==> config.mk <==
export PLATFORM = ihp-sg13g2
export DESIGN_NAME = md_divider
export DESIGN_NICKNAME = d
export VERILOG_FILES = /design/src/rtl/md_divider_pkg.sv /design/src/rtl/md_div_step.sv /design/src/rtl/md_divider.sv
export SDC_FILE = /design/constraint.sdc
export NUM_CORES = 1
export LEC_CHECK = 0
export ABC_AREA = 1
export ABC_CLOCK_PERIOD_IN_PS = 6100
export BUFFER_PORTS_ARGS = -buffer_cell sg13g2_buf_2
export CELL_PAD_IN_SITES_DETAIL_PLACEMENT = 1
export CELL_PAD_IN_SITES_GLOBAL_PLACEMENT = 1
export CORE_UTILIZATION = 51
export CTS_CLUSTER_SIZE = 8
export DETAILED_ROUTE_END_ITERATION = 8
export GPL_ROUTABILITY_DRIVEN = 0
export GPL_TIMING_DRIVEN = 0
export PLACE_DENSITY = 0.95
export REMOVE_ABC_BUFFERS = 1
export SLEW_MARGIN = 20
export SYNTH_ARGS = -nofsm -noshare
export SYNTH_HDL_FRONTEND = slang
export SYNTH_HIERARCHICAL = 1
export SYNTH_SLANG_ARGS = --single-unit
export TNS_END_PERCENT = 50
==> constraint.sdc <==
create_clock -name clk -period 6.1 [get_ports clk]
set_input_delay 0.305 -clock clk [delete_from_list [all_inputs] [get_ports clk]]
set_output_delay 0.305 -clock clk [all_outputs]
set_load 0.005 [all_outputs]
==> src/rtl/md_divider_pkg.sv <==
// rtl/md_divider_pkg.sv - shared state encodings, default width and DIV/DIVU function codes
// Imported by md_divider and md_div_step; the execute stage uses the function codes to drive is_signed.
package md_divider_pkg;

   localparam int DIV_WIDTH_DEFAULT = 32;

   typedef enum logic [1:0] {
      DIVST_IDLE = 2'd0,
      DIVST_CALC = 2'd1,
      DIVST_FIX  = 2'd2,
      DIVST_DONE = 2'd3
   } div_state_e;

   localparam logic [5:0] FUNCT_DIV  = 6'h1A;
   localparam logic [5:0] FUNCT_DIVU = 6'h1B;

   function automatic logic funct_is_signed_div(input logic [5:0] funct);
      return funct == FUNCT_DIV;
   endfunction

endpackage

==> src/rtl/md_div_step.sv <==
// rtl/md_div_step.sv - one combinational radix-2 restoring-division iteration
// Shifts {rem, q} left by one and keeps the trial subtraction when it does not go negative.
module md_div_step
   import md_divider_pkg::*;
#(
   parameter int WIDTH = DIV_WIDTH_DEFAULT
) (
   input  logic [WIDTH-1:0] rem_i,
   input  logic [WIDTH-1:0] q_i,
   input  logic [WIDTH-1:0] divisor_i,
   output logic [WIDTH-1:0] rem_o,
   output logic [WIDTH-1:0] q_o
);

   logic [WIDTH:0] shifted;
   logic [WIDTH:0] trial;

   // rem < divisor holds on entry, so the trial always fits in WIDTH+1 bits
   assign shifted = {rem_i, q_i[WIDTH-1]};
   assign trial   = shifted - {1'b0, divisor_i};

   assign rem_o = trial[WIDTH] ? shifted[WIDTH-1:0] : trial[WIDTH-1:0];
   assign q_o   = {q_i[WIDTH-2:0], ~trial[WIDTH]};

endmodule

==> src/rtl/md_divider.sv <==
// rtl/md_divider.sv - iterative radix-2 restoring divider producing LO (quotient) and HI (remainder)
// Optional MD_DIV_CANCEL_EN adds a cancel port that aborts an operation in CALC or FIX.
module md_divider
   import md_divider_pkg::*;
#(
   parameter int WIDTH = DIV_WIDTH_DEFAULT
) (
   input  logic             clk,
   input  logic             reset,
   input  logic             start,
   input  logic             is_signed,
   input  logic [WIDTH-1:0] dividend,
   input  logic [WIDTH-1:0] divisor,
`ifdef MD_DIV_CANCEL_EN
   input  logic             cancel,
`endif
   output logic             busy,
   output logic             done,
   output logic [WIDTH-1:0] quotient,
   output logic [WIDTH-1:0] remainder,
   output logic             div_by_zero
);

   localparam int CNT_W = (WIDTH > 1) ? $clog2(WIDTH) : 1;
   localparam logic [CNT_W-1:0] CNT_LAST = CNT_W'(WIDTH - 1);

   div_state_e       state_q, state_d;
   logic [CNT_W-1:0] cnt_q, cnt_d;
   logic             sgn_q, sgn_d;
   logic             qneg_q, qneg_d;
   logic             rneg_q, rneg_d;
   logic [WIDTH-1:0] rem_q, rem_d;
   logic [WIDTH-1:0] quo_q, quo_d;
   logic [WIDTH-1:0] dvs_q, dvs_d;
   logic [WIDTH-1:0] dvd_raw_q, dvd_raw_d;
   logic [WIDTH-1:0] quot_out_q, quot_out_d;
   logic [WIDTH-1:0] rem_out_q, rem_out_d;
   logic             dbz_q, dbz_d;

   logic [WIDTH-1:0] dvd_mag;
   logic [WIDTH-1:0] dvs_mag;
   logic [WIDTH-1:0] step_rem;
   logic [WIDTH-1:0] step_q;
   logic [WIDTH-1:0] q_fix;
   logic [WIDTH-1:0] r_fix;

   // 0x80000000 negates to itself, which is the correct unsigned magnitude
   assign dvd_mag = (is_signed && dividend[WIDTH-1]) ? -dividend : dividend;
   assign dvs_mag = (is_signed && divisor[WIDTH-1])  ? -divisor  : divisor;

   assign q_fix = (sgn_q && qneg_q) ? -quo_q : quo_q;
   assign r_fix = (sgn_q && rneg_q) ? -rem_q : rem_q;

   md_div_step #(
      .WIDTH(WIDTH)
   ) u_step (
      .rem_i    (rem_q),
      .q_i      (quo_q),
      .divisor_i(dvs_q),
      .rem_o    (step_rem),
      .q_o      (step_q)
   );

   always_comb begin
      state_d    = state_q;
      cnt_d      = cnt_q;
      sgn_d      = sgn_q;
      qneg_d     = qneg_q;
      rneg_d     = rneg_q;
      rem_d      = rem_q;
      quo_d      = quo_q;
      dvs_d      = dvs_q;
      dvd_raw_d  = dvd_raw_q;
      quot_out_d = quot_out_q;
      rem_out_d  = rem_out_q;
      dbz_d      = dbz_q;

      case (state_q)
         DIVST_IDLE: begin
            if (start) begin
               sgn_d     = is_signed;
               qneg_d    = dividend[WIDTH-1] ^ divisor[WIDTH-1];
               rneg_d    = dividend[WIDTH-1];
               quo_d     = dvd_mag;
               dvs_d     = dvs_mag;
               dvd_raw_d = dividend;
               rem_d     = '0;
               cnt_d     = '0;
               state_d   = DIVST_CALC;
            end
         end
         DIVST_CALC: begin
            rem_d = step_rem;
            quo_d = step_q;
            cnt_d = cnt_q + 1'b1;
            if (cnt_q == CNT_LAST) begin
               state_d = DIVST_FIX;
            end
         end
         DIVST_FIX: begin
            // the divisor magnitude is zero exactly when the divisor was zero
            if (dvs_q == '0) begin
               quot_out_d = '1;
               rem_out_d  = dvd_raw_q;
               dbz_d      = 1'b1;
            end else begin
               quot_out_d = q_fix;
               rem_out_d  = r_fix;
               dbz_d      = 1'b0;
            end
            state_d = DIVST_DONE;
         end
         DIVST_DONE: begin
            state_d = DIVST_IDLE;
         end
         default: begin
            state_d = DIVST_IDLE;
         end
      endcase

`ifdef MD_DIV_CANCEL_EN
      if (cancel && (state_q == DIVST_CALC || state_q == DIVST_FIX)) begin
         state_d    = DIVST_IDLE;
         quot_out_d = quot_out_q;
         rem_out_d  = rem_out_q;
         dbz_d      = dbz_q;
      end
`endif
   end

   always_ff @(posedge clk) begin
      if (reset) begin
         state_q    <= DIVST_IDLE;
         cnt_q      <= '0;
         sgn_q      <= 1'b0;
         qneg_q     <= 1'b0;
         rneg_q     <= 1'b0;
         rem_q      <= '0;
         quo_q      <= '0;
         dvs_q      <= '0;
         dvd_raw_q  <= '0;
         quot_out_q <= '0;
         rem_out_q  <= '0;
         dbz_q      <= 1'b0;
      end else begin
         state_q    <= state_d;
         cnt_q      <= cnt_d;
         sgn_q      <= sgn_d;
         qneg_q     <= qneg_d;
         rneg_q     <= rneg_d;
         rem_q      <= rem_d;
         quo_q      <= quo_d;
         dvs_q      <= dvs_d;
         dvd_raw_q  <= dvd_raw_d;
         quot_out_q <= quot_out_d;
         rem_out_q  <= rem_out_d;
         dbz_q      <= dbz_d;
      end
   end

   assign busy        = (state_q != DIVST_IDLE);
   assign done        = (state_q == DIVST_DONE);
   assign quotient    = quot_out_q;
   assign remainder   = rem_out_q;
   assign div_by_zero = dbz_q;

endmodule

==> ihp-sg13g2_excerpts/config.mk <==
# From ihp-sg13g2/config.mk (excerpt)
# The design's config.mk overrides what is set with ?=.
export DONT_USE_CELLS += \
sg13g2_lgcp_1 \
sg13g2_sighold \
sg13g2_slgcp_1 \
sg13g2_dfrbp_2
export MIN_ROUTING_LAYER    ?= Metal2
export MAX_ROUTING_LAYER    ?= Metal5
==> ihp-sg13g2_excerpts/tech.lef <==
# From ihp-sg13g2/lef/sg13g2_tech.lef (excerpt)
LAYER Metal2
  TYPE ROUTING ;
  DIRECTION VERTICAL ;
  PITCH 0.48 ;
  WIDTH 0.20 ;
END Metal2
LAYER Metal3
  TYPE ROUTING ;
  DIRECTION HORIZONTAL ;
  PITCH 0.42 ;
  WIDTH 0.20 ;
END Metal3
LAYER Metal4
  TYPE ROUTING ;
  DIRECTION VERTICAL ;
  PITCH 0.48 ;
  WIDTH 0.20 ;
END Metal4
LAYER Metal5
  TYPE ROUTING ;
  DIRECTION HORIZONTAL ;
  PITCH 0.42 ;
  WIDTH 0.20 ;
END Metal5
# From ihp-sg13g2/lef/sg13g2_stdcell.lef (excerpt)
SITE CoreSite
  CLASS CORE ;
  SIZE 0.48 BY 3.78 ;
END CoreSite
==> ihp-sg13g2_excerpts/setRC.tcl <==
# From ihp-sg13g2/setRC.tcl (excerpt)
# kohm/um and pF/um, for estimates until the routed wires are extracted.
set_layer_rc -layer Metal2 -resistance 2.53519E-03 -capacitance 1.69121E-04
set_layer_rc -layer Metal3 -resistance 1.54329E-03 -capacitance 1.82832E-04
set_layer_rc -layer Metal4 -resistance 6.31424E-04 -capacitance 1.66454E-04
set_layer_rc -layer Metal5 -resistance 6.84051E-04 -capacitance 8.57431E-05
set_wire_rc -signal -resistance 2.07259E-03 -capacitance 1.73072E-04
set_wire_rc -clock -resistance 2.48603E-03 -capacitance 1.44812E-04
==> ihp-sg13g2_excerpts/cells.lib <==
/* Excerpt of the cell library that the flow read, with its values unchanged. Cells: for some kinds
   of gate, the type with the most instances after synthesis of run 1. It also covers part of the
   worst setup path after layout of run 1. Delay tables are given for some arcs of that path.
   Further tables are examples, with their first few index points only. Everything else is left out.
   */
/* ihp-sg13g2/lib/sg13g2_stdcell_typ_1p20V_25C.lib */
library (sg13g2_stdcell_typ_1p20V_25C) {
  delay_model : table_lookup;
  capacitive_load_unit (1,pf);
  leakage_power_unit : "1pW";
  time_unit : "1ns";
  voltage_unit : "1V";
  input_threshold_pct_fall : 50;
  input_threshold_pct_rise : 50;
  nom_temperature : 25;
  nom_voltage : 1.2;
  output_threshold_pct_fall : 50;
  output_threshold_pct_rise : 50;
  slew_lower_threshold_pct_fall : 20;
  slew_lower_threshold_pct_rise : 20;
  slew_upper_threshold_pct_fall : 80;
  slew_upper_threshold_pct_rise : 80;
  operating_conditions (sg13g2_stdcell_typ_1p20V_25C) {
    process : 1;
    temperature : 25;
    voltage : 1.2;
  }
  power_lut_template (POWER_7x7ds1) {
    variable_1 : input_transition_time;
    variable_2 : total_output_net_capacitance;
  }
  lu_table_template (TIMING_DELAY_7x7ds1) {
    variable_1 : input_net_transition;
    variable_2 : total_output_net_capacitance;
  }
  power_lut_template (passive_POWER_7x1ds1) {
    variable_1 : input_transition_time;
  }
  cell (sg13g2_a21oi_1) {
    area : 9.072;
    cell_leakage_power : 114.477;
    pin (Y) {
      direction : "output";
      function : "!((A1*A2)+B1)";
      max_capacitance : 0.3;
      internal_power () {
        related_pin : "B1";
        rise_power (POWER_7x7ds1) {
          index_1 ("0.0186, 0.0966, 0.174");
          index_2 ("0.001, 0.0234, 0.039");
          values ( \
            "0.00220478, 0.00264468, 0.0026041", \
            "0.00214634, 0.00240001, 0.00244723", \
            "0.00229774, 0.00232475, 0.00238325" \
          );
        }
      }
    }
    pin (A1) {
      direction : "input";
      capacitance : 0.00301392;
    }
    pin (A2) {
      direction : "input";
      capacitance : 0.00304949;
    }
    pin (B1) {
      direction : "input";
      capacitance : 0.00287829;
    }
  }
  cell (sg13g2_a21oi_2) {
    area : 14.5152;
    pin (Y) {
      direction : "output";
      function : "!((A1*A2)+B1)";
      max_capacitance : 0.6;
      timing () {
        related_pin : "A1";
        timing_sense : negative_unate;
        timing_type : combinational;
        cell_fall (TIMING_DELAY_7x7ds1) {
          index_1 ("0.0186, 0.0966, 0.174, 0.3294, 0.6408, 1.263, 2.5074");
          index_2 ("0.001, 0.0468, 0.078, 0.1296, 0.216, 0.36, 0.6");
          values ( \
            "0.0360945, 0.133629, 0.197825, 0.303535, 0.480483, 0.774502, 1.26474", \
            "0.0637239, 0.17566, 0.240317, 0.346135, 0.522742, 0.817585, 1.30751", \
            "0.0806653, 0.212489, 0.280869, 0.38807, 0.564745, 0.85905, 1.34941", \
            "0.103948, 0.270867, 0.350547, 0.467041, 0.647822, 0.942339, 1.43191", \
            "0.136403, 0.357858, 0.45845, 0.598073, 0.801582, 1.10925, 1.60085", \
            "0.179835, 0.48178, 0.614215, 0.795996, 1.04603, 1.40259, 1.93011", \
            "0.237309, 0.647697, 0.831107, 1.07427, 1.40553, 1.85557, 2.48591" \
          );
        }
      }
    }
    pin (A1) {
      direction : "input";
      capacitance : 0.00581304;
    }
    pin (A2) {
      direction : "input";
      capacitance : 0.00608028;
    }
    pin (B1) {
      direction : "input";
      capacitance : 0.00564011;
    }
  }
  cell (sg13g2_buf_1) {
    area : 7.2576;
    pin (X) {
      direction : "output";
      function : "A";
      max_capacitance : 0.3;
      timing () {
        related_pin : "A";
        timing_sense : positive_unate;
        timing_type : combinational;
        cell_rise (TIMING_DELAY_7x7ds1) {
          index_1 ("0.0186, 0.0966, 0.174, 0.3294, 0.6408, 1.263, 2.5074");
          index_2 ("0.001, 0.0234, 0.039, 0.0648, 0.108, 0.18, 0.3");
          values ( \
            "0.0497009, 0.115315, 0.158891, 0.230819, 0.350969, 0.551218, 0.884669", \
            "0.0829743, 0.149228, 0.192875, 0.26469, 0.385024, 0.585176, 0.91895", \
            "0.103788, 0.170779, 0.214343, 0.286279, 0.406452, 0.606907, 0.940268", \
            "0.132908, 0.202704, 0.246186, 0.317797, 0.437829, 0.63809, 0.971759", \
            "0.172056, 0.249008, 0.292117, 0.363637, 0.483223, 0.683356, 1.01661", \
            "0.224761, 0.315172, 0.358203, 0.429152, 0.5489, 0.747993, 1.08054", \
            "0.295565, 0.406667, 0.45348, 0.525325, 0.64542, 0.845755, 1.1786" \
          );
        }
      }
    }
    pin (A) {
      direction : "input";
      capacitance : 0.00226339;
    }
  }
  cell (sg13g2_dfrbpq_1) {
    area : 48.9888;
    cell_leakage_power : 510.516;
    pin (Q) {
      direction : "output";
      function : "IQ";
      max_capacitance : 0.3;
    }
    pin (CLK) {
      direction : "input";
      capacitance : 0.00276968;
      internal_power () {
        rise_power (passive_POWER_7x1ds1) {
          index_1 ("0.0186, 0.0966");
          values ( \
            "0.0110468, 0.0106605" \
          );
        }
      }
    }
    pin (D) {
      direction : "input";
      capacitance : 0.00141962;
    }
    pin (RESET_B) {
      direction : "input";
      capacitance : 0.00508666;
    }
    ff (IQ,IQN) {
      clear : "RESET_B'";
      clocked_on : "CLK";
      next_state : "D";
    }
  }
  cell (sg13g2_inv_1) {
    area : 5.4432;
    cell_leakage_power : 63.0032;
    pin (Y) {
      direction : "output";
      function : "!(A)";
      max_capacitance : 0.3;
    }
    pin (A) {
      direction : "input";
      capacitance : 0.00286745;
    }
  }
  cell (sg13g2_nand2_1) {
    area : 7.2576;
    cell_leakage_power : 81.2456;
    pin (Y) {
      direction : "output";
      function : "!(A*B)";
      max_capacitance : 0.3;
    }
    pin (A) {
      direction : "input";
      capacitance : 0.00288593;
    }
    pin (B) {
      direction : "input";
      capacitance : 0.00297812;
    }
  }
  cell (sg13g2_nand2_2) {
    area : 10.8864;
    pin (Y) {
      direction : "output";
      function : "!(A*B)";
      max_capacitance : 0.6;
      timing () {
        related_pin : "A";
        timing_sense : negative_unate;
        timing_type : combinational;
        cell_fall (TIMING_DELAY_7x7ds1) {
          index_1 ("0.0186, 0.0966, 0.174, 0.3294, 0.6408, 1.263, 2.5074");
          index_2 ("0.001, 0.0468, 0.078, 0.1296, 0.216, 0.36, 0.6");
          values ( \
            "0.027759, 0.128487, 0.194985, 0.3049, 0.488909, 0.795165, 1.30555", \
            "0.0486642, 0.169885, 0.237191, 0.347275, 0.531201, 0.837848, 1.34838", \
            "0.0604594, 0.205843, 0.277278, 0.388975, 0.572965, 0.879277, 1.39052", \
            "0.0763355, 0.262417, 0.345925, 0.467489, 0.655471, 0.962134, 1.4726", \
            "0.099341, 0.346731, 0.452737, 0.598365, 0.809961, 1.12933, 1.64114", \
            "0.131764, 0.467953, 0.607116, 0.796369, 1.05556, 1.42464, 1.97195", \
            "0.178595, 0.631576, 0.82412, 1.07624, 1.41814, 1.88283, 2.53313" \
          );
        }
      }
    }
    pin (A) {
      direction : "input";
      capacitance : 0.00559162;
    }
    pin (B) {
      direction : "input";
      capacitance : 0.00571313;
    }
  }
  cell (sg13g2_o21ai_1) {
    area : 9.072;
    cell_leakage_power : 126.64;
    pin (Y) {
      direction : "output";
      function : "!((A1+A2)*B1)";
      max_capacitance : 0.3;
    }
    pin (A1) {
      direction : "input";
      capacitance : 0.00337155;
    }
    pin (A2) {
      direction : "input";
      capacitance : 0.0033406;
    }
    pin (B1) {
      direction : "input";
      capacitance : 0.00320963;
    }
  }
}
== Use of the excerpt's cells after synthesis of run 1 ==
{| class="wikitable"
|+ Cells by type
! library cell !! count !! area (µm²)
|-
| a21oi_1 || 222 || 2,014.0
|-
| nand2_1 || 208 || 1,509.6
|-
| o21ai_1 || 205 || 1,859.8
|-
| dfrbpq_1 || 202 || 9,895.7
|-
| inv_1 || 180 || 979.8
|-
| buf_1 || 117 || 849.1
|-
| nand2_2 || 20 || 217.7
|-
| a21oi_2 || 2 || 29.0
|-
| types not in the excerpt (26) || 574 || 6,282.2
|-
| all cells || 1,730 || 23,636.9
|}

== Worst setup path after layout of run 1, arc by arc ==
With extracted wires. A load is pins plus wire; the timer also models wire resistance, so a delay can differ from the table's value at that load.

* Path type: flip-flop to flip-flop
* Clock arrival at the launching flip-flop: 0.3046 ns

{| class="wikitable"
|+ Arcs
! library cell !! arc !! transitions !! input wire delay (ns) !! slew at the input (ns) !! fanout !! load (pF) !! arc delay (ns) !! arrival at the output (ns)
|-
| dfrbpq_1 || CLK->Q || rise->rise || 0.0000 || 0.0276 || 5 || 0.0491 || 0.2965 || 0.6011
|-
| inv_2 || A->Y || rise->fall || 0.0023 || 0.2036 || 1 || 0.0064 || 0.0588 || 0.6621
|-
| nand2_2 || A->Y || fall->rise || 0.0001 || 0.0427 || 2 || 0.0152 || 0.0490 || 0.7112
|-
| a21oi_2 || A1->Y || rise->fall || 0.0001 || 0.0535 || 2 || 0.0148 || 0.0798 || 0.7910
|-
| nand2_2 || A->Y || fall->rise || 0.0001 || 0.0644 || 2 || 0.0068 || 0.0415 || 0.8326
|-
| nand3_1 || A->Y || rise->fall || 0.0000 || 0.0321 || 2 || 0.0082 || 0.0927 || 0.9254
|-
| o21ai_1 || B1->Y || fall->rise || 0.0001 || 0.0901 || 2 || 0.0111 || 0.0910 || 1.0164
|-
| nand2b_2 || B->Y || rise->fall || 0.0001 || 0.1433 || 2 || 0.0098 || 0.0818 || 1.0984
|-
| nand3_1 || A->Y || fall->rise || 0.0001 || 0.0600 || 2 || 0.0087 || 0.0635 || 1.1619
|-
| nand3_1 || A->Y || rise->fall || 0.0001 || 0.0617 || 2 || 0.0094 || 0.1117 || 1.2737
|-
| nand2_1 || A->Y || fall->rise || 0.0001 || 0.1077 || 2 || 0.0076 || 0.0716 || 1.3454
|-
| nand3_1 || A->Y || rise->fall || 0.0001 || 0.0555 || 2 || 0.0080 || 0.1003 || 1.4458
|-
| (+19 left out) || - || - || - || - || - || - || - || -
|-
| nand2_2 || A->Y || rise->fall || 0.0001 || 0.0468 || 2 || 0.0117 || 0.0604 || 2.9945
|-
| nand2_2 || A->Y || fall->rise || 0.0001 || 0.0502 || 1 || 0.0086 || 0.0406 || 3.0352
|-
| nand2b_2 || B->Y || rise->fall || 0.0001 || 0.0420 || 2 || 0.0098 || 0.0546 || 3.0898
|-
| nand2_2 || A->Y || fall->rise || 0.0001 || 0.0442 || 1 || 0.0028 || 0.0294 || 3.1193
|-
| buf_1 || A->X || rise->rise || 0.0000 || 0.0374 || 7 || 0.0546 || 0.2092 || 3.3286
|-
| buf_1 || A->X || rise->rise || 0.0022 || 0.2271 || 8 || 0.0671 || 0.3008 || 3.6315
|-
| buf_1 || A->X || rise->rise || 0.0037 || 0.2773 || 8 || 0.0427 || 0.2455 || 3.8806
|-
| buf_1 || A->X || rise->rise || 0.0005 || 0.1797 || 8 || 0.0393 || 0.2157 || 4.0968
|-
| nand3_1 || A->Y || rise->fall || 0.0009 || 0.1657 || 1 || 0.0078 || 0.1338 || 4.2315
|-
| o21ai_1 || B1->Y || fall->rise || 0.0001 || 0.1060 || 1 || 0.0049 || 0.0690 || 4.3007
|-
| a22oi_1 || A1->Y || rise->fall || 0.0000 || 0.0968 || 1 || 0.0044 || 0.0922 || 4.3929
|-
| nor2_1 || B->Y || fall->rise || 0.0000 || 0.0842 || 1 || 0.0031 || 0.0682 || 4.4612
|}

* Arrival: 4.4612 ns
* Required time: 6.2825 ns
* Slack: 1.8213 ns

==> results of run 1 <==
[report_power, final]
part	internal [µW]	total [µW]	switching (µW)
registers	1950	2020	73.5
clock network	747	1160	412
logic	195	582	387
[cell type report]
cell class | instances | area [µm²] | area share
multi-input combinational | 1214 | 11500 | 0.416
timing repair buffer | 290 | 2350 | 0.0849
inverter | 185 | 1020 | 0.0369
clock buffer | 34 | 1430 | 0.0518
tie | 202 | 1470 | 0.0530
sequential | 202 | 9900 | 0.358
[flip-flops by register name, indices dropped and copies added, names as in the netlist]
register and cells:
remainder 32, sgn_q 1, cnt_q 5, quotient 32
rem_q 32, rneg_q 1, quo_q 32, state_q 2
dvd_raw_q 31, qneg_q 1, div_by_zero 1, dvs_q 32
[cell families (layout without fill, tap and decap cells)]
logic type / count (synthesis) / after routing
xor+xnor: 102 / 102
other cells: 1 / 202
simple gates: 556 / 556
compound gates: 556 / 556
buf+inv: 313 / 509
flops: 202 / 202
[synthesized netlist by cell type]
cell type	instances
nor3_1	8
dfrbpq_1	202
nand4_1	22
xor2_1	18
nand2b_1	11
buf_4	2
xnor2_1	84
nor2b_1	8
buf_2	2
inv_1	180
nand2_2	20
inv_4	1
nor3_2	8
buf_16	7
nand2_1	208
nor2_1	136
nor2b_2	1
and3_1	3
a21oi_2	2
nor4_1	12
tiehi	1
a22oi_1	76
a21oi_1	222
nor2_2	14
inv_2	4
nand3b_1	3
or2_1	5
nand3_1	91
a221oi_1	1
nand2b_2	3
a21o_1	50
buf_1	117
o21ai_1	205
and2_1	3
[layout by cell type, fill, tap and decap left out, types with 2 or more instances in the layout]
| master | instances |
|---|---|
| and2_1 | 3 |
| a21oi_2 | 2 |
| and3_1 | 3 |
| nand2b_1 | 11 |
| or2_1 | 5 |
| nand4_1 | 22 |
| a21o_1 | 50 |
| buf_16 | 29 |
| nand2_2 | 20 |
| buf_8 | 5 |
| nand3b_1 | 3 |
| nor4_1 | 12 |
| nand2_1 | 208 |
| tiehi | 202 |
| xor2_1 | 18 |
| buf_1 | 156 |
| xnor2_1 | 84 |
| nor2_1 | 136 |
| inv_1 | 180 |
| nor3_1 | 8 |
| nor3_2 | 8 |
| nor2b_1 | 8 |
| a21oi_1 | 222 |
| a22oi_1 | 76 |
| inv_2 | 4 |
| buf_2 | 134 |
| nand2b_2 | 3 |
| nand3_1 | 91 |
| nor2_2 | 14 |
| o21ai_1 | 205 |
| dfrbpq_1 | 202 |
[through the flow]
stage                     TNS, ns  hold slack (ns)
after CTS                       0            0.196
final                           0            0.210
after global routing            0            0.197
after detailed placement        0            0.306
after floorplan                 0            0.275
after global placement    -189.87            0.291
[worst register-to-register path: cells and delay by family (launching register included)]
family                 cells  stage delay (ns)
AND/OR/NAND/NOR           33             2.48
buffers and inverters      5             1.04
AO/OA/AOI/OAI              4             0.33
flip-flops                 1             0.30
[final timing paths]
| kind | start | endpoint | slack [ns] | cells past startpoint |
|---|---|---|---|---|
| setup / recovery | quo_q[31] | rem_q[9] | 1.82 | 42 |
| hold / removal | divisor[0] | dvs_q[0] | 0.21 | 3 |
| hold reg to reg | rem_q[16] | rem_q[16] | 0.32 | 2 |
| setup reg to reg | quo_q[31] | rem_q[9] | 1.82 | 42 |
[layer usage]
layer | vias to the layer above | GRT usage | wire length (µm)
Metal3 | 608 | 0.176 | 24100
Metal4 | 2 | 0.00895 | 4660
Metal5 | - | 0 | 18
Metal1 | 6557 | - | -
Metal2 | 6497 | 0.355 | 33800
==> run_results.csv, run 1 <==
group,metric,value,unit
critical_path,worstPathArrival,4.46,ns
clock_tree,clkSlewWorstSetupHoldPaths,0.03,ns
timing,period_share,0.701,
timing,setup_slack,1.82,ns
routing,detail_route.wl_per_cell,29.4,µm
critical_path,crit_top_cell,"nand3_1",
clock_tree,insertion_delay,0.31,ns
clock_tree,cts_root_buf,"buf_8",
clock_tree,post_cts.repair.setup_buffers,0,
floorplanning,initial_utilization,0.520,
clock_tree,numCtsBuffers,31,
yosys,syn_avg_cell_area,13.7,µm²
floorplanning,die_width,250,µm
floorplanning,floorplan.rows,56,
yosys,synth_compound_area_frac,0.227,
critical_path,endpoint_kind,"flip-flop",
pwr,worst_ir_drop_vdd,0.00242,V
layout,postLayoutCellArea,0.0277,mm²
floorplanning,ioPinCount,135,
pwr,power_per_unit_of_standard_cell_area,136,mW/mm²
routing,number_of_remaining_drc_errors,0,
timing,relSlewSlack,0.779,
timing,finalClockSkew,0.00849,ns
floorplanning,num_tap_cells,0,
global_route,grt_pass1_wl,96100,µm
clock_tree,clockBufferDepth,3,
yosys,synth_largest_type_area_fraction,0.419,
pwr,post-layout-total-power,3760,µW
critical_path,setup.worst_path.class,"reg -> reg",
clock_tree,post_cts_resize_count,0,
global_route,grt.total_usage,0.130,
yosys,portion_of_netlist_area_occupied_by_mux_cells,0,
timing,drv_fanout,0,
timing,report.final.slew_viol_count,0,
critical_path,worst_path_dominant_cell_family,"simple AND/OR/NAND/NOR gates",
layout,final-instance-count-excl-fill,2127,
yosys,synth_comb_area_leader,"compound AO/OA/AOI/OAI gates",
layout,area_delta_synth_final,17.0,%
yosys,synth.largest_area_cell,"dfrbpq_1",
global_route,grt_max_degree,9,
layout,utilization,0.609,
global_route,first_global_vias,13472,
floorplanning,die_height,250,µm
placed_design,detailedPlace.worstSlack,1.91,ns
critical_path,cp-start-kind,"flip-flop",
outcome,outcome,"finished clean",
clock_tree,clock-sinks,202,
routing,vias,13664,
yosys,yosysUniqueCellTypes,34,
yosys,post_synth_inst_count,1730,
placed_design,buffer_ports.inserted,134,
placed_design,place_inst,2093,
pwr,p_leak,0.977,µW
clock_tree,cts_hold_buffers,0,
placed_design,dpl-instance-area,0.0262,mm²
yosys,yosysWarnings,4,
layout,antenna_cells,0,
critical_path,critPathRequiredTime,6.28,ns
layout,nNetsFinal,2194,
routing,drt-initial-drc-count,1063,
timing,timing.final.crit_period,4.28,ns
global_route,grt-ovfl-total,0,
floorplanning,design.die.area,0.0626,mm²
yosys,post_synth_main_area_contributors,"dfrbpq_1 (42%), a21oi_1 (8.5%), o21ai_1 (7.9%), nand2_1 (6.4%), xnor2_1 (5.2%)",
yosys,synth_seq_cells,202,
placed_design,dp_hpwl,47200,µm
layout,fill_cells,3325,
timing,grt_setup_unrepaired,"false",
critical_path,worst_path_max_delay_cell,"dfrbpq_1",
critical_path,maximum_fanout_count_along_the_critical_path,8,
routing,drt-vias-per-instance,6.42,
yosys,synthXorXnorAreaFrac,0.0626,
yosys,syn-cell-area,0.0236,mm²
hold_path,hold_path.class,"in -> reg",
timing,finalSetupViolCount,0,
timing,peak_clock_frequency_supported_by_timing,0.234,GHz
clock_tree,clock_tree_from_tritoncts,"done",
critical_path,cp.buffers_inverters,5,
routing,firstDrtPassIters,5,
clock_tree,htree_levels,2,
routing,post_detailed_route_count_of_antenna_violating_nets,0,
timing,hold_violations,0,
critical_path,critPathMaxStageDelay,0.30,ns
yosys,synth-simple-area-share,0.196,
routing,finalWirelength,62600,µm
layout,ratio_of_cells_with_drive_above_1_in_the_final_layout,0.104,
floorplanning,core-area,0.0454,mm²
flow_run,max-cap-violations,0,
global_route,grt_antenna_before_repair,0,
timing,worst_slew_pin_slew,0.554,ns
yosys,seq_area_frac_synth,0.419,
(Power assumes the default switching activity.)
==> run 2, diff against run 1 <==
--- a/config.mk
+++ b/config.mk
@@ -6,16 +6,16 @@
 export NUM_CORES = 1
 export LEC_CHECK = 0
 export ABC_AREA = 1
-export ABC_CLOCK_PERIOD_IN_PS = 6100
+export ABC_CLOCK_PERIOD_IN_PS = 3800
 export BUFFER_PORTS_ARGS = -buffer_cell sg13g2_buf_2
 export CELL_PAD_IN_SITES_DETAIL_PLACEMENT = 1
 export CELL_PAD_IN_SITES_GLOBAL_PLACEMENT = 1
-export CORE_UTILIZATION = 51
+export CORE_UTILIZATION = 42
 export CTS_CLUSTER_SIZE = 8
 export DETAILED_ROUTE_END_ITERATION = 8
 export GPL_ROUTABILITY_DRIVEN = 0
 export GPL_TIMING_DRIVEN = 0
-export PLACE_DENSITY = 0.95
+export PLACE_DENSITY = 0.84
 export REMOVE_ABC_BUFFERS = 1
 export SLEW_MARGIN = 20
 export SYNTH_ARGS = -nofsm -noshare
==> constraint.sdc (replaced) <==
create_clock -name clk -period 3.8 [get_ports clk]
set_input_delay 0.19 -clock clk [delete_from_list [all_inputs] [get_ports clk]]
set_output_delay 0.19 -clock clk [all_outputs]
set_load 0.005 [all_outputs]
==> run_results.csv, run 2 (same netlist as run 1, synthesis figures left out) <==
group,metric,value,unit
floorplanning,num_tap_cells,0,
floorplanning,design.die.area,0.0741,mm²
routing,detail_route.wl_per_cell,27.2,µm
floorplanning,ioPinCount,135,
timing,peak_clock_frequency_supported_by_timing,0.289,GHz
layout,area_delta_synth_final,17.6,%
routing,finalWirelength,58000,µm
placed_design,dp_hpwl,46600,µm
routing,drt-vias-per-instance,5.97,
hold_path,hold_path.class,"in -> reg",
critical_path,cp.buffers_inverters,4,
critical_path,crit_start,"quo_q[31]",
layout,antenna_cells,0,
clock_tree,clock-sinks,202,
global_route,grt_pass1_wl,89100,µm
routing,number_of_remaining_drc_errors,0,
flow_run,max-cap-violations,0,
global_route,first_global_vias,12929,
timing,grt_setup_unrepaired,"true",
critical_path,critPathMaxStageDelay,0.24,ns
clock_tree,clockBufferDepth,3,
pwr,p_leak,1.62,µW
timing,finalClockSkew,0.00695,ns
clock_tree,cts_root_buf,"buf_8",
placed_design,place_inst,2093,
clock_tree,numCtsBuffers,31,
hold_path,hold_path_startpoint,"dividend[11]",
clock_tree,insertion_delay,0.31,ns
pwr,power_per_unit_of_standard_cell_area,217,mW/mm²
clock_tree,clkSlewWorstSetupHoldPaths,0.03,ns
layout,layout_commonest_cell,"a21oi_1",
floorplanning,floorplan.rows,62,
critical_path,critPathRequiredTime,3.98,ns
critical_path,worst_path_dominant_cell_family,"simple AND/OR/NAND/NOR gates",
global_route,grt-ovfl-total,0,
global_route,grt_max_degree,9,
floorplanning,core-area,0.0555,mm²
floorplanning,die_width,272,µm
timing,drv_fanout,0,
timing,finalSetupViolCount,0,
floorplanning,initial_utilization,0.426,
timing,worst_slew_pin_slew,0.557,ns
layout,final-instance-count-excl-fill,2136,
timing,timing.final.crit_period,3.46,ns
routing,vias,12742,
critical_path,setup.worst_path.class,"reg -> reg",
global_route,grt_antenna_before_repair,0,
layout,ratio_of_cells_with_drive_above_1_in_the_final_layout,0.110,
global_route,grt.total_usage,0.101,
critical_path,cp-start-kind,"flip-flop",
critical_path,worstPathArrival,3.65,ns
critical_path,maximum_fanout_count_along_the_critical_path,4,
routing,drt-initial-drc-count,699,
outcome,outcome,"finished clean",
layout,most-common-layout-cells,"a21oi_1 (222), nand2_1 (206), o21ai_1 (205)",
clock_tree,clock_tree_from_tritoncts,"done",
routing,firstDrtPassIters,4,
placed_design,buffer_ports.inserted,134,
floorplanning,die_height,272,µm
critical_path,worst_path_max_delay_cell,"dfrbpq_2",
timing,period_share,0.912,
timing,hold_violations,0,
layout,fill_cells,4089,
routing,post_detailed_route_count_of_antenna_violating_nets,0,
timing,report.final.slew_viol_count,0,
layout,postLayoutCellArea,0.0278,mm²
placed_design,dpl-instance-area,0.0262,mm²
placed_design,detailedPlace.worstSlack,-0.274,ns
timing,relSlewSlack,0.778,
critical_path,endpoint_kind,"flip-flop",
clock_tree,htree_levels,2,
layout,nNetsFinal,2203,
critical_path,rr_startpoint,"quo_q[31]",
timing,setup_slack,0.336,ns
pwr,worst_ir_drop_vdd,0.00430,V
clock_tree,cts_hold_buffers,0,
[run 2: cell count changes in the layout (fill, tap and decap cells not counted)]
cell / delta
buf_2: +5
dfrbpq_1: -4
dfrbpq_2: +4
buf_4: +2
buf_8: +2
nand2_1: -2
nand2_2: +2
[run 2: area by class of cell]
type	count	area, µm²	share of cell area
Tie cell	202	1470	0.0527
Sequential cell	202	9900	0.356
Clock buffer	34	1430	0.0516
Inverter	185	1020	0.0367
Multi-Input combinational cell	1214	11500	0.414
Timing Repair Buffer	299	2470	0.0888
[run 2: worst paths after layout]
path,slack [ns],endpoint,depth (start not counted)
max,0.34,rem_q[16],41
min,0.07,dvd_raw_q[11],3
max reg2reg,0.34,rem_q[16],41
min reg2reg,0.31,cnt_q[2],2
[run 2: through the flow]
step                      total power (µW)   util  hold WS [ns]  TNS [ns]
after detailed placement              4150  0.473         0.302     -1.71
after global placement                4120  0.453         0.291   -524.98
after floorplan                       3840      -         0.243   -136.90
final                                 6020  0.501        0.0710         0
after CTS                             6000  0.499        0.0527         0
after global routing                  6240  0.501        0.0404    -0.196
[run 2: repair_timing]
action                                  4_1_cts  5_1_grt
pin swaps                                     0        1
resized for setup                             4       17
setup buffers                                 0       10
endpoints found under the setup margin       14       28
[run 2: metal layers]
layer,up-vias,track usage,routed length (µm)
Metal1,6564,-,-
Metal2,5922,0.265,32500
Metal3,254,0.149,23700
Metal4,2,0.00197,1800
Metal5,-,0,6
[run 2: power breakdown]
part	internal, µW	switching, µW
combinational	322	592
sequential	3130	113
clock	1200	666
[run 2: tightest hold or removal path, delay by kind of cell]
family                 cells  cell delay [ns]
AO/OA/AOI/OAI              1             0.05
buffers and inverters      2             0.10
